File: config.mk
export PLATFORM = ihp-sg13g2
export DESIGN_NAME = cordic_vectoring
export DESIGN_NICKNAME = d
export VERILOG_FILES = /design/src/rtl/cordic_vectoring.sv
export SDC_FILE = /design/constraint.sdc
export NUM_CORES = 1
export LEC_CHECK = 0
export ABC_AREA = 0
export BUFFER_PORTS_ARGS = -buffer_cell sg13g2_buf_4
export CELL_PAD_IN_SITES_DETAIL_PLACEMENT = 1
export CELL_PAD_IN_SITES_GLOBAL_PLACEMENT = 2
export CORE_UTILIZATION = 35
export CTS_CLUSTER_SIZE = 8
export DETAILED_ROUTE_END_ITERATION = 10
export GPL_TIMING_DRIVEN = 0
export PLACE_DENSITY_LB_ADDON = 0.12
export RECOVER_POWER = 50
export SLEW_MARGIN = 10
export SYNTH_ARGS = -nofsm -noshare
export SYNTH_HDL_FRONTEND = slang
export SYNTH_SLANG_ARGS = --single-unit
File: constraint.sdc
create_clock -name clk -period 4.7 [get_ports clk]
set_input_delay 0.47 -clock clk [delete_from_list [all_inputs] [get_ports clk]]
set_output_delay 0.47 -clock clk [all_outputs]
set_load 0.1 [all_outputs]
File: src/rtl/cordic_vectoring.sv
// Iterative vectoring-mode CORDIC: returns magnitude and full-circle atan2(y, x)
// of a signed Q1.14 vector using a start/busy/done handshake.
module cordic_vectoring #(
    parameter int WL     = 16,
    parameter int FL     = 14,
    parameter int N_ITER = 15
) (
    input  logic                 clk,
    input  logic                 rst_n,
    input  logic                 start,
    input  logic signed [WL-1:0] x_in,
    input  logic signed [WL-1:0] y_in,
    output logic signed [WL+1:0] mag_out,
    output logic signed [WL+1:0] angle_out,
    output logic                 busy,
    output logic                 done
);
    localparam int XW = WL + 3;
    localparam int ZW = WL + 2;
    localparam int PW = FL + ZW;

    localparam logic [1:0] S_IDLE  = 2'd0;
    localparam logic [1:0] S_ITER  = 2'd1;
    localparam logic [1:0] S_SCALE = 2'd2;

    localparam logic signed [ZW-1:0] PI_2 = ZW'(25736);
    localparam logic signed [PW-1:0] K    = PW'(9949);

    function automatic logic signed [ZW-1:0] atan_lut(input logic [3:0] idx);
        case (idx)
            4'd0:    atan_lut = ZW'(12868);
            4'd1:    atan_lut = ZW'(7596);
            4'd2:    atan_lut = ZW'(4014);
            4'd3:    atan_lut = ZW'(2037);
            4'd4:    atan_lut = ZW'(1023);
            4'd5:    atan_lut = ZW'(512);
            4'd6:    atan_lut = ZW'(256);
            4'd7:    atan_lut = ZW'(128);
            4'd8:    atan_lut = ZW'(64);
            4'd9:    atan_lut = ZW'(32);
            4'd10:   atan_lut = ZW'(16);
            4'd11:   atan_lut = ZW'(8);
            4'd12:   atan_lut = ZW'(4);
            4'd13:   atan_lut = ZW'(2);
            4'd14:   atan_lut = ZW'(1);
            default: atan_lut = '0;
        endcase
    endfunction

    logic [1:0]           state_q, state_d;
    logic [3:0]           i_q, i_d;
    logic signed [XW-1:0] x_q, x_d, y_q, y_d;
    logic signed [ZW-1:0] z_q, z_d;
    logic                 zero_q, zero_d;
    logic signed [ZW-1:0] mag_q, mag_d, ang_q, ang_d;
    logic                 busy_q, busy_d, done_q, done_d;

    // Widen before negating so that -(-32768) is representable.
    logic signed [XW-1:0] x_ext, y_ext, x_sh, y_sh;
    logic signed [PW-1:0] prod;

    assign x_ext = XW'(x_in);
    assign y_ext = XW'(y_in);
    assign x_sh  = x_q >>> i_q;
    assign y_sh  = y_q >>> i_q;
    assign prod  = PW'(x_q) * K;

    always_comb begin
        // NOTE: every signal gets a default first so no path leaves it unassigned (no latches).
        state_d = state_q;
        i_d     = i_q;
        x_d     = x_q;
        y_d     = y_q;
        z_d     = z_q;
        zero_d  = zero_q;
        mag_d   = mag_q;
        ang_d   = ang_q;
        busy_d  = busy_q;
        done_d  = done_q;
        case (state_q)
            S_IDLE: begin
                if (start) begin
                    state_d = S_ITER;
                    busy_d  = 1'b1;
                    done_d  = 1'b0;
                    i_d     = '0;
                    zero_d  = (x_in == '0) && (y_in == '0);
                    // Rotate left-half-plane vectors by -/+pi/2 so iterations converge.
                    if (!x_in[WL-1]) begin
                        x_d = x_ext;
                        y_d = y_ext;
                        z_d = '0;
                    end else if (!y_in[WL-1]) begin
                        x_d = y_ext;
                        y_d = -x_ext;
                        z_d = PI_2;
                    end else begin
                        x_d = -y_ext;
                        y_d = x_ext;
                        z_d = -PI_2;
                    end
                end
            end
            S_ITER: begin
                if (!y_q[XW-1]) begin
                    x_d = x_q + y_sh;
                    y_d = y_q - x_sh;
                    z_d = z_q + atan_lut(i_q);
                end else begin
                    x_d = x_q - y_sh;
                    y_d = y_q + x_sh;
                    z_d = z_q - atan_lut(i_q);
                end
                i_d = i_q + 4'd1;
                if (i_q == 4'(N_ITER - 1)) state_d = S_SCALE;
            end
            S_SCALE: begin
                // A zero vector has no defined angle; z would otherwise drift to sum(atan).
                mag_d   = zero_q ? '0 : ZW'(prod >>> FL);
                ang_d   = zero_q ? '0 : z_q;
                done_d  = 1'b1;
                busy_d  = 1'b0;
                state_d = S_IDLE;
            end
            default: state_d = S_IDLE;
        endcase
    end

    // NOTE: state uses non-blocking assignments and an async active-low reset.
    always_ff @(posedge clk or negedge rst_n) begin
        if (!rst_n) begin
            state_q <= S_IDLE;
            i_q     <= '0;
            x_q     <= '0;
            y_q     <= '0;
            z_q     <= '0;
            zero_q  <= 1'b0;
            mag_q   <= '0;
            ang_q   <= '0;
            busy_q  <= 1'b0;
            done_q  <= 1'b0;
        end else begin
            state_q <= state_d;
            i_q     <= i_d;
            x_q     <= x_d;
            y_q     <= y_d;
            z_q     <= z_d;
            zero_q  <= zero_d;
            mag_q   <= mag_d;
            ang_q   <= ang_d;
            busy_q  <= busy_d;
            done_q  <= done_d;
        end
    end

    assign mag_out   = mag_q;
    assign angle_out = ang_q;
    assign busy      = busy_q;
    assign done      = done_q;
endmodule

==> results.py, run 1 <==
metrics = {
    "outcome": {
        "outcome": "finished, violations left",
        "violations": "fanout limit",
    },
    "clocking": {
        "root_buffer": "buf_16",
        "ctsHoldBuffers": 0,
        "ctsHtreeMaxLevel": 4,
        "path_clk_slew_ns": 0.03,
        "cts_tree": "done",
        "clockBufferDepth": 2,
        "insertion_delay_ns": 0.24,
        "cts-buffers-inserted": 17,
        "clock-sinks": 101,
    },
    "sta": {
        "drv_fanout": 1,
        "max_freq_ghz": 0.215,
        "rsz0062_at_grt": "yes",
        "drv_slew": 0,
        "max_slew_margin": 0.815,
        "tightest_slew_ns": 0.463,
        "period_share": 0.991,
        "hold_viol": 0,
        "final.min_clock_period_ns": 4.66,
        "setup_viol": 0,
        "clock_skew_ns": 0.0217,
    },
    "die": {
        "dieArea_um2": 124000,
        "die_h_um": 353,
        "fp-row-count": 83,
        "tap_cells": 0,
        "io_pins": 73,
        "coreArea_um2": 99500,
        "initial_core_util": 0.355,
        "dieWidth_um": 353,
    },
    "layout": {
        "nets": 3542,
        "syn_to_final_growth_pct": 13.9,
        "antenna_cells": 0,
        "final_core_util": 0.404,
        "drive_gt1_frac": 0.0882,
        "final_area_um2": 40200,
    },
    "logic_synthesis": {
        "yosysWarningCount": 1,
        "syn_area_um2": 35300,
        "synth_cell_types": 37,
        "synth_top_area_share": 0.140,
        "syn-instance-count": 3054,
        "avgSynthCellArea_um2": 11.6,
        "synth_top_cells_by_area": "dfrbpq_1 (14%), xnor2_1 (11%), o21ai_1 (8.9%), a21oi_1 (6.7%), nor2_1 (6.2%)",
        "synth_most_common_cell": "o21ai_1",
        "synthTopCellsByCount": "o21ai_1 (346), nor2_1 (301), xnor2_1 (267)",
        "syn-num-nets": 3089,
        "ys_seq_area_frac": 0.140,
        "synth-seq-cells": 101,
        "synth.largest_area_cell": "dfrbpq_1",
        "ys.flop_type": "dfrbpq_1",
    },
    "routing": {
        "wire_per_inst_um": 36.4,
        "via_per_inst": 6.74,
        "routed_wl_mm": 128,
        "wl_metal2_mm": 61.6,
        "dr_wl_metal4_mm": 5.88,
        "wl_metal3_mm": 60.5,
        "final_antenna_net_count": 0,
        "drtPass1Iterations": 5,
        "drt-initial-drc-count": 1624,
        "vias": 23700,
        "drc": 0,
    },
    "hold_path": {
        "hold_class": "flip-flop to flip-flop",
    },
    "global_route": {
        "grt_pass1_wl_mm": 186,
        "grt_max_degree": 17,
        "antenna_found_initial": 0,
        "grt_overflow_total": 0,
        "grt_pass1_vias": 24000,
        "track_usage": 0.132,
    },
    "critical_path": {
        "critPathKind": "flip-flop to flip-flop",
        "critPathMaxStageDelay_ns": 0.26,
        "arrival_ns": 4.77,
        "worst_setup_path_start_kind": "flip-flop",
        "cp.required_ns": 4.81,
        "cp_slowest_cell": "a221oi_1",
        "crit_top_cell": "a221oi_1",
        "worst_setup_path_end_kind": "flip-flop",
        "path_max_fanout": 8,
    },
    "placement": {
        "io_buffers": 59,
        "place.gp.congestion": 0.578,
        "hpwl_mm": 106,
        "placed_area_um2": 37800,
    },
    "run": {
        "drv_cap": 0,
    },
}
-- layout by cell type (no fill, tap or decap), types with 97 or more instances in the layout --
master,count
a21oi_1,249
buf_1,575
buf_2,129
dfrbpq_1,100
inv_1,115
nand2_1,254
nand3_1,145
nor2_1,296
nor3_1,97
o21ai_1,346
xnor2_1,267
-- layer usage --
layer / global-route usage / part of all wire / vias up
Metal2: 0.303 / 0.48 / 11500
Metal1: - / - / 11500
Metal5: 0.000222 / 0.0011 / -
Metal3: 0.225 / 0.47 / 719
Metal4: 0.00596 / 0.046 / 18
-- critical path: cells and delay by family (launching register included) --
family,cells,cell delay [ns]
AOI/OAI and AO/OA,14,1.99
buffers and inverters,11,1.14
xor gates and xnor gates,5,0.62
and+or+nand+nor,4,0.62
DFF,1,0.18
-- state kept, by name (all words and copies together) (netlist names) --
| name | cells |
|---|---|
| i_q | 4 |
| zero_q | 1 |
| state_q | 2 |
| x_q | 19 |
| done | 1 |
| z_q | 18 |
| busy | 1 |
| mag_out | 18 |
| y_q | 19 |
| angle_out | 18 |
-- cell type report --
type	count	area, um2
multi-input cells	2471	26500
plain buffers	374	3560
fillers	7735	59300
flip-flops and latches	101	4950
clock inverters	11	59.9
repair buffers	434	3790
inverters	108	602
clock buffers	17	771
-- what timing repair did --
item,in CTS,in global routing
pin swaps,23,78
hold endpoints to repair,0,0
setup endpoints to repair,28,24
setup buffers,78,84
gates resized for setup,55,111
-- worst paths after layout --
check	endpoint	from	cells after the start	slack [ns]
worst max-delay path	mag_out[16]	x_q[9]	34	0.04
worst min-delay path	mag_out[6]	mag_out[6]	2	0.28
worst max register to register	mag_out[16]	x_q[9]	34	0.04
worst min register to register	mag_out[6]	mag_out[6]	2	0.28
max in group asynchronous	mag_out[11]	rst_n	6	2.94
min in group asynchronous	mag_out[12]	rst_n	3	1.05
-- stage by stage --
stage / worst slack (ns) / cells / hold WS [ns] / setup TNS (ns)
floorplan: 1.04 / 3054 / 0.278 / 0
global placement: -0.0617 / 3113 / 0.275 / -0.157
detailed placement: -1.07 / 3336 / 0.280 / -12.50
CTS: 0.00755 / 3442 / 0.289 / 0
global route: -0.290 / 3516 / 0.304 / -1.64
finish: 0.0418 / 3516 / 0.278 / 0
-- cells by family (layout without fill, tap and decap cells) --
logic type                Yosys count  count (layout)  share of synthesized area
AOI/OAI and AO/OA                 831             831                      0.235
muxes                             119             119                     0.0815
buffers and inverters             482             944                      0.116
xor gates and xnor gates          354             354                      0.146
DFF                               101             101                      0.140
and+or+nand+nor                  1167            1167                      0.281
Power of run 1 is left out: the tool's default activity adds up to more than one toggle a clock period on the data nets, which glitch-free logic cannot reach.
==> run 2: changes to the inputs <==
--- a/config.mk
+++ b/config.mk
@@ -10,6 +10,7 @@
 export CELL_PAD_IN_SITES_DETAIL_PLACEMENT = 1
 export CELL_PAD_IN_SITES_GLOBAL_PLACEMENT = 2
 export CORE_UTILIZATION = 35
+export CTS_BUF_LIST = sg13g2_buf_4
 export CTS_CLUSTER_SIZE = 8
 export DETAILED_ROUTE_END_ITERATION = 10
 export GPL_TIMING_DRIVEN = 0
==> results.py, run 2 (synthesis gave the netlist of run 1 again) <==
metrics = {
    "routing": {
        "final_antenna_net_count": 0,
        "via_per_inst": 6.76,
        "drc": 0,
        "drt-initial-drc-count": 1746,
        "vias": 23800,
        "drtPass1Iterations": 5,
        "routed_wl_mm": 128,
        "wire_per_inst_um": 36.4,
    },
    "clocking": {
        "cts_tree": "done",
        "ctsHtreeMaxLevel": 4,
        "insertion_delay_ns": 0.37,
        "path_clk_slew_ns": 0.07,
        "clock-sinks": 101,
        "ctsHoldBuffers": 0,
        "clockBufferDepth": 2,
        "root_buffer": "buf_4",
        "cts-buffers-inserted": 17,
    },
    "placement": {
        "io_buffers": 59,
        "place.gp.congestion": 0.578,
        "hpwl_mm": 106,
    },
    "critical_path": {
        "arrival_ns": 5.04,
        "worst_setup_path_start_kind": "flip-flop",
        "cp.required_ns": 4.95,
        "crit_buf_inv": 14,
        "crit_family": "compound AO/OA/AOI/OAI gates",
        "r2r_end": "mag_out[14]",
        "reg2reg_depth": 36,
        "reg2reg_from": "x_q[4]",
        "critPathKind": "flip-flop to flip-flop",
        "path_max_fanout": 8,
        "cp_num_cells": 36,
        "cp-startpoint": "x_q[4]",
        "cp_slowest_cell": "a221oi_1",
        "crit_top_cell": "a221oi_1",
        "critPathMaxStageDelay_ns": 0.25,
        "r2r_slack_ns": -0.09,
        "crit_end": "mag_out[14]",
        "worst_setup_path_end_kind": "flip-flop",
    },
    "sta": {
        "max_freq_ghz": 0.209,
        "tightest_slew_ns": 0.450,
        "setup_viol": 5,
        "period_share": 1.02,
        "max_slew_margin": 0.820,
        "hold_viol": 0,
        "final.min_clock_period_ns": 4.79,
        "drv_slew": 0,
        "drv_fanout": 1,
        "holdWs_ns": 0.286,
        "setup_ws_ns": -0.0875,
        "rsz0062_at_grt": "yes",
        "clock_skew_ns": 0.0127,
    },
    "layout": {
        "antenna_cells": 0,
        "syn_to_final_growth_pct": 13.1,
        "final_cell_mix": "buf_1 (563), o21ai_1 (346), nor2_1 (295), xnor2_1 (267), nand2_1 (253)",
        "layout_commonest_cell": "buf_1",
        "multiInputGateArea_um2": 26500,
        "nets": 3553,
        "regArea_um2": 4950,
        "final_core_util": 0.401,
        "drive_gt1_frac": 0.0955,
        "reg_top3": "x_q (19), y_q (19)",
        "fillCellCount": 7776,
    },
    "die": {
        "coreArea_um2": 99500,
        "dieArea_um2": 124000,
        "initial_core_util": 0.355,
        "tap_cells": 0,
        "dieWidth_um": 353,
        "fp-row-count": 83,
        "io_pins": 73,
        "die_h_um": 353,
    },
    "global_route": {
        "track_usage": 0.132,
        "antenna_found_initial": 0,
        "grt_overflow_total": 0,
        "grt_max_degree": 17,
        "grt_pass1_vias": 24000,
        "grt_pass1_wl_mm": 186,
    },
    "run": {
        "drv_cap": 0,
    },
    "outcome": {
        "violations": "fanout limit, setup timing",
        "outcome": "finished, violations left",
    },
    "hold_path": {
        "hold_class": "flip-flop to flip-flop",
        "min_delay_path_depth": 2,
    },
}
==> run 2: cell count changes in the layout (fill, tap and decap cells not counted), sizes merged <==
cell,change
buf,+11
==> run 2: worst min-delay path by stage <==
stage                      start       endpoint  slack, ns
floorplan                z_q[17]  angle_out[17]       0.28
global placement      mag_out[8]     mag_out[8]       0.27
detailed placement   mag_out[10]    mag_out[10]       0.28
CTS                  mag_out[10]    mag_out[10]       0.30
global route        angle_out[4]   angle_out[4]       0.31
finish                mag_out[6]     mag_out[6]       0.29
==> run 2: routing by layer <==
layer / vias to the layer above / track usage / wire, um
Metal5: - / 0.000527 / 366
Metal4: 35 / 0.00636 / 5970
Metal3: 806 / 0.225 / 60300
Metal2: 11500 / 0.303 / 61700
Metal1: 11500 / - / -
==> run 2: worst min-delay path: stages (launching register included) <==
cell	delay [ns]
dfrbpq_1	0.19
nand2_1	0.03
o21ai_1	0.04
==> run 2: layout make-up <==
type / count / area share
flip-flops and latches: 101 / 0.124
inverters: 108 / 0.0150
multi-input cells: 2471 / 0.664
repair buffers: 447 / 0.100
clock inverters: 11 / 0.00150
clock buffers: 17 / 0.00618
plain buffers: 372 / 0.0895
==> run 2: timing repair <==
| action | 4_1_cts | 5_1_grt |
|---|---|---|
| endpoints found under the hold margin | 0 | 0 |
| endpoints found under the setup margin | 29 | 24 |
| gates resized for setup | 75 | 112 |
| setup buffers | 85 | 91 |
| pin swaps | 33 | 84 |
==> run 2: through the flow <==
step / area, um2 / setup TNS, ns / instances / setup WS [ns]
6_report: 39900 / -0.341 / 3527 / -0.0875
5_1_grt: 39900 / -3.02 / 3527 / -0.455
4_1_cts: 39000 / 0 / 3449 / 0.00213
3_5_place_dp: 37800 / -12.50 / 3336 / -1.07
3_3_place_gp: 36200 / -0.157 / 3113 / -0.0617
2_1_floorplan: 35300 / 0 / 3054 / 1.04
Power of run 2 is left out for the same reason.
==> run 3: changes to the inputs <==
--- a/config.mk
+++ b/config.mk
@@ -9,7 +9,7 @@
 export BUFFER_PORTS_ARGS = -buffer_cell sg13g2_buf_4
 export CELL_PAD_IN_SITES_DETAIL_PLACEMENT = 1
 export CELL_PAD_IN_SITES_GLOBAL_PLACEMENT = 2
-export CORE_UTILIZATION = 35
+export CORE_UTILIZATION = 40
 export CTS_BUF_LIST = sg13g2_buf_4
 export CTS_CLUSTER_SIZE = 8
 export DETAILED_ROUTE_END_ITERATION = 10
==> results.py, run 3 (synthesis gave the netlist of run 1 again) <==
metrics = {
    "routing": {
        "final_antenna_net_count": 0,
        "routed_wl_mm": 126,
        "drc": 0,
        "wire_per_inst_um": 35.8,
        "drt-initial-drc-count": 1942,
        "drtPass1Iterations": 7,
        "via_per_inst": 6.85,
        "vias": 24100,
    },
    "critical_path": {
        "crit_top_cell": "buf_1",
        "critPathKind": "flip-flop to flip-flop",
        "r2r_slack_ns": -0.0005,
        "crit_family": "buffers and inverters",
        "cp_slowest_cell": "nand2_1",
        "worst_setup_path_end_kind": "flip-flop",
        "reg2reg_from": "x_q[10]",
        "cp-startpoint": "x_q[10]",
        "critPathMaxStageDelay_ns": 0.31,
        "worst_setup_path_start_kind": "flip-flop",
        "cp.required_ns": 4.92,
        "crit_buf_inv": 12,
        "arrival_ns": 4.92,
        "path_max_fanout": 8,
    },
    "global_route": {
        "grt_pass1_vias": 23700,
        "grt_overflow_total": 0,
        "grt_max_degree": 17,
        "grt_pass1_wl_mm": 182,
        "track_usage": 0.143,
        "antenna_found_initial": 0,
    },
    "die": {
        "die_h_um": 332,
        "coreArea_um2": 87500,
        "dieWidth_um": 332,
        "fp-row-count": 78,
        "dieArea_um2": 110000,
        "initial_core_util": 0.404,
        "io_pins": 73,
        "tap_cells": 0,
    },
    "clocking": {
        "root_buffer": "buf_4",
        "path_clk_slew_ns": 0.07,
        "insertion_delay_ns": 0.36,
        "ctsHtreeMaxLevel": 4,
        "cts_tree": "done",
        "ctsHoldBuffers": 0,
        "clockBufferDepth": 2,
        "cts-buffers-inserted": 17,
        "clock-sinks": 101,
    },
    "sta": {
        "final.min_clock_period_ns": 4.70,
        "clock_skew_ns": 0.0266,
        "hold_viol": 0,
        "period_share": 1.00,
        "setup_ws_ns": -0.000492,
        "max_slew_margin": 0.826,
        "drv_fanout": 1,
        "max_freq_ghz": 0.213,
        "rsz0062_at_grt": "yes",
        "holdWs_ns": 0.285,
        "drv_slew": 0,
        "setup_viol": 1,
        "tightest_slew_ns": 0.435,
    },
    "layout": {
        "nets": 3536,
        "syn_to_final_growth_pct": 12.3,
        "layout_commonest_cell": "buf_1",
        "final_core_util": 0.454,
        "fin_cells": 3510,
        "drive_gt1_frac": 0.0869,
        "final_cell_mix": "buf_1 (571), o21ai_1 (346), nor2_1 (297), xnor2_1 (267), nand2_1 (256)",
        "reg_top3": "x_q (19), y_q (19)",
        "antenna_cells": 0,
    },
    "placement": {
        "io_buffers": 59,
        "place.gp.congestion": 0.563,
        "place_inst": 3335,
        "hpwl_mm": 103,
        "pre_cts_ws_ns": -1.06,
    },
    "outcome": {
        "outcome": "finished, violations left",
        "violations": "fanout limit, setup timing",
    },
    "run": {
        "drv_cap": 0,
    },
    "hold_path": {
        "min_from": "angle_out[17]",
        "hold_class": "flip-flop to flip-flop",
    },
}
run 3: worst reg2reg max path, delay by kind of cell (launching register included):
family,cells,stage delay (ns)
compound gates,13,1.53
flops,1,0.19
buf+inv,12,1.54
simple gates,6,1.05
xor+xnor,2,0.27
run 3: through the flow:
step                      cell area (um2)  setup TNS [ns]
after floorplan                     35300               0
after global placement              36200          -0.112
after detailed placement            37800          -14.41
after CTS                           38900               0
after global routing                39700           -2.77
final                               39700       -0.000492
run 3: layer usage:
metal	wire, um	global-route usage	share of wire
Metal2	60500	0.337	0.48
Metal3	56100	0.234	0.45
Metal4	8270	0.0127	0.066
Metal5	780	0.000709	0.0062
run 3: repair_timing:
action	4_1_cts	5_1_grt
endpoints found under the setup margin	32	25
pin swaps	41	63
setup buffers	62	95
gates resized for setup	86	91
run 3: area by class of cell:
type | count | area [um2]
multi-input cells | 2471 | 26500
clock buffers | 17 | 247
repair buffers | 430 | 3800
flip-flops and latches | 101 | 4960
fillers | 6793 | 47800
inverters | 108 | 608
clock inverters | 11 | 59.9
plain buffers | 372 | 3540
run 3: path summary, 6_finish.rpt:
check                           endpoint  cells after the start
max                          mag_out[16]                     33
min                        angle_out[17]                      2
max reg2reg                  mag_out[16]                     33
max in group asynchronous         y_q[4]                      5
min in group asynchronous        x_q[10]                      2
min reg2reg                angle_out[17]                      2
Power of run 3 is left out for the same reason.
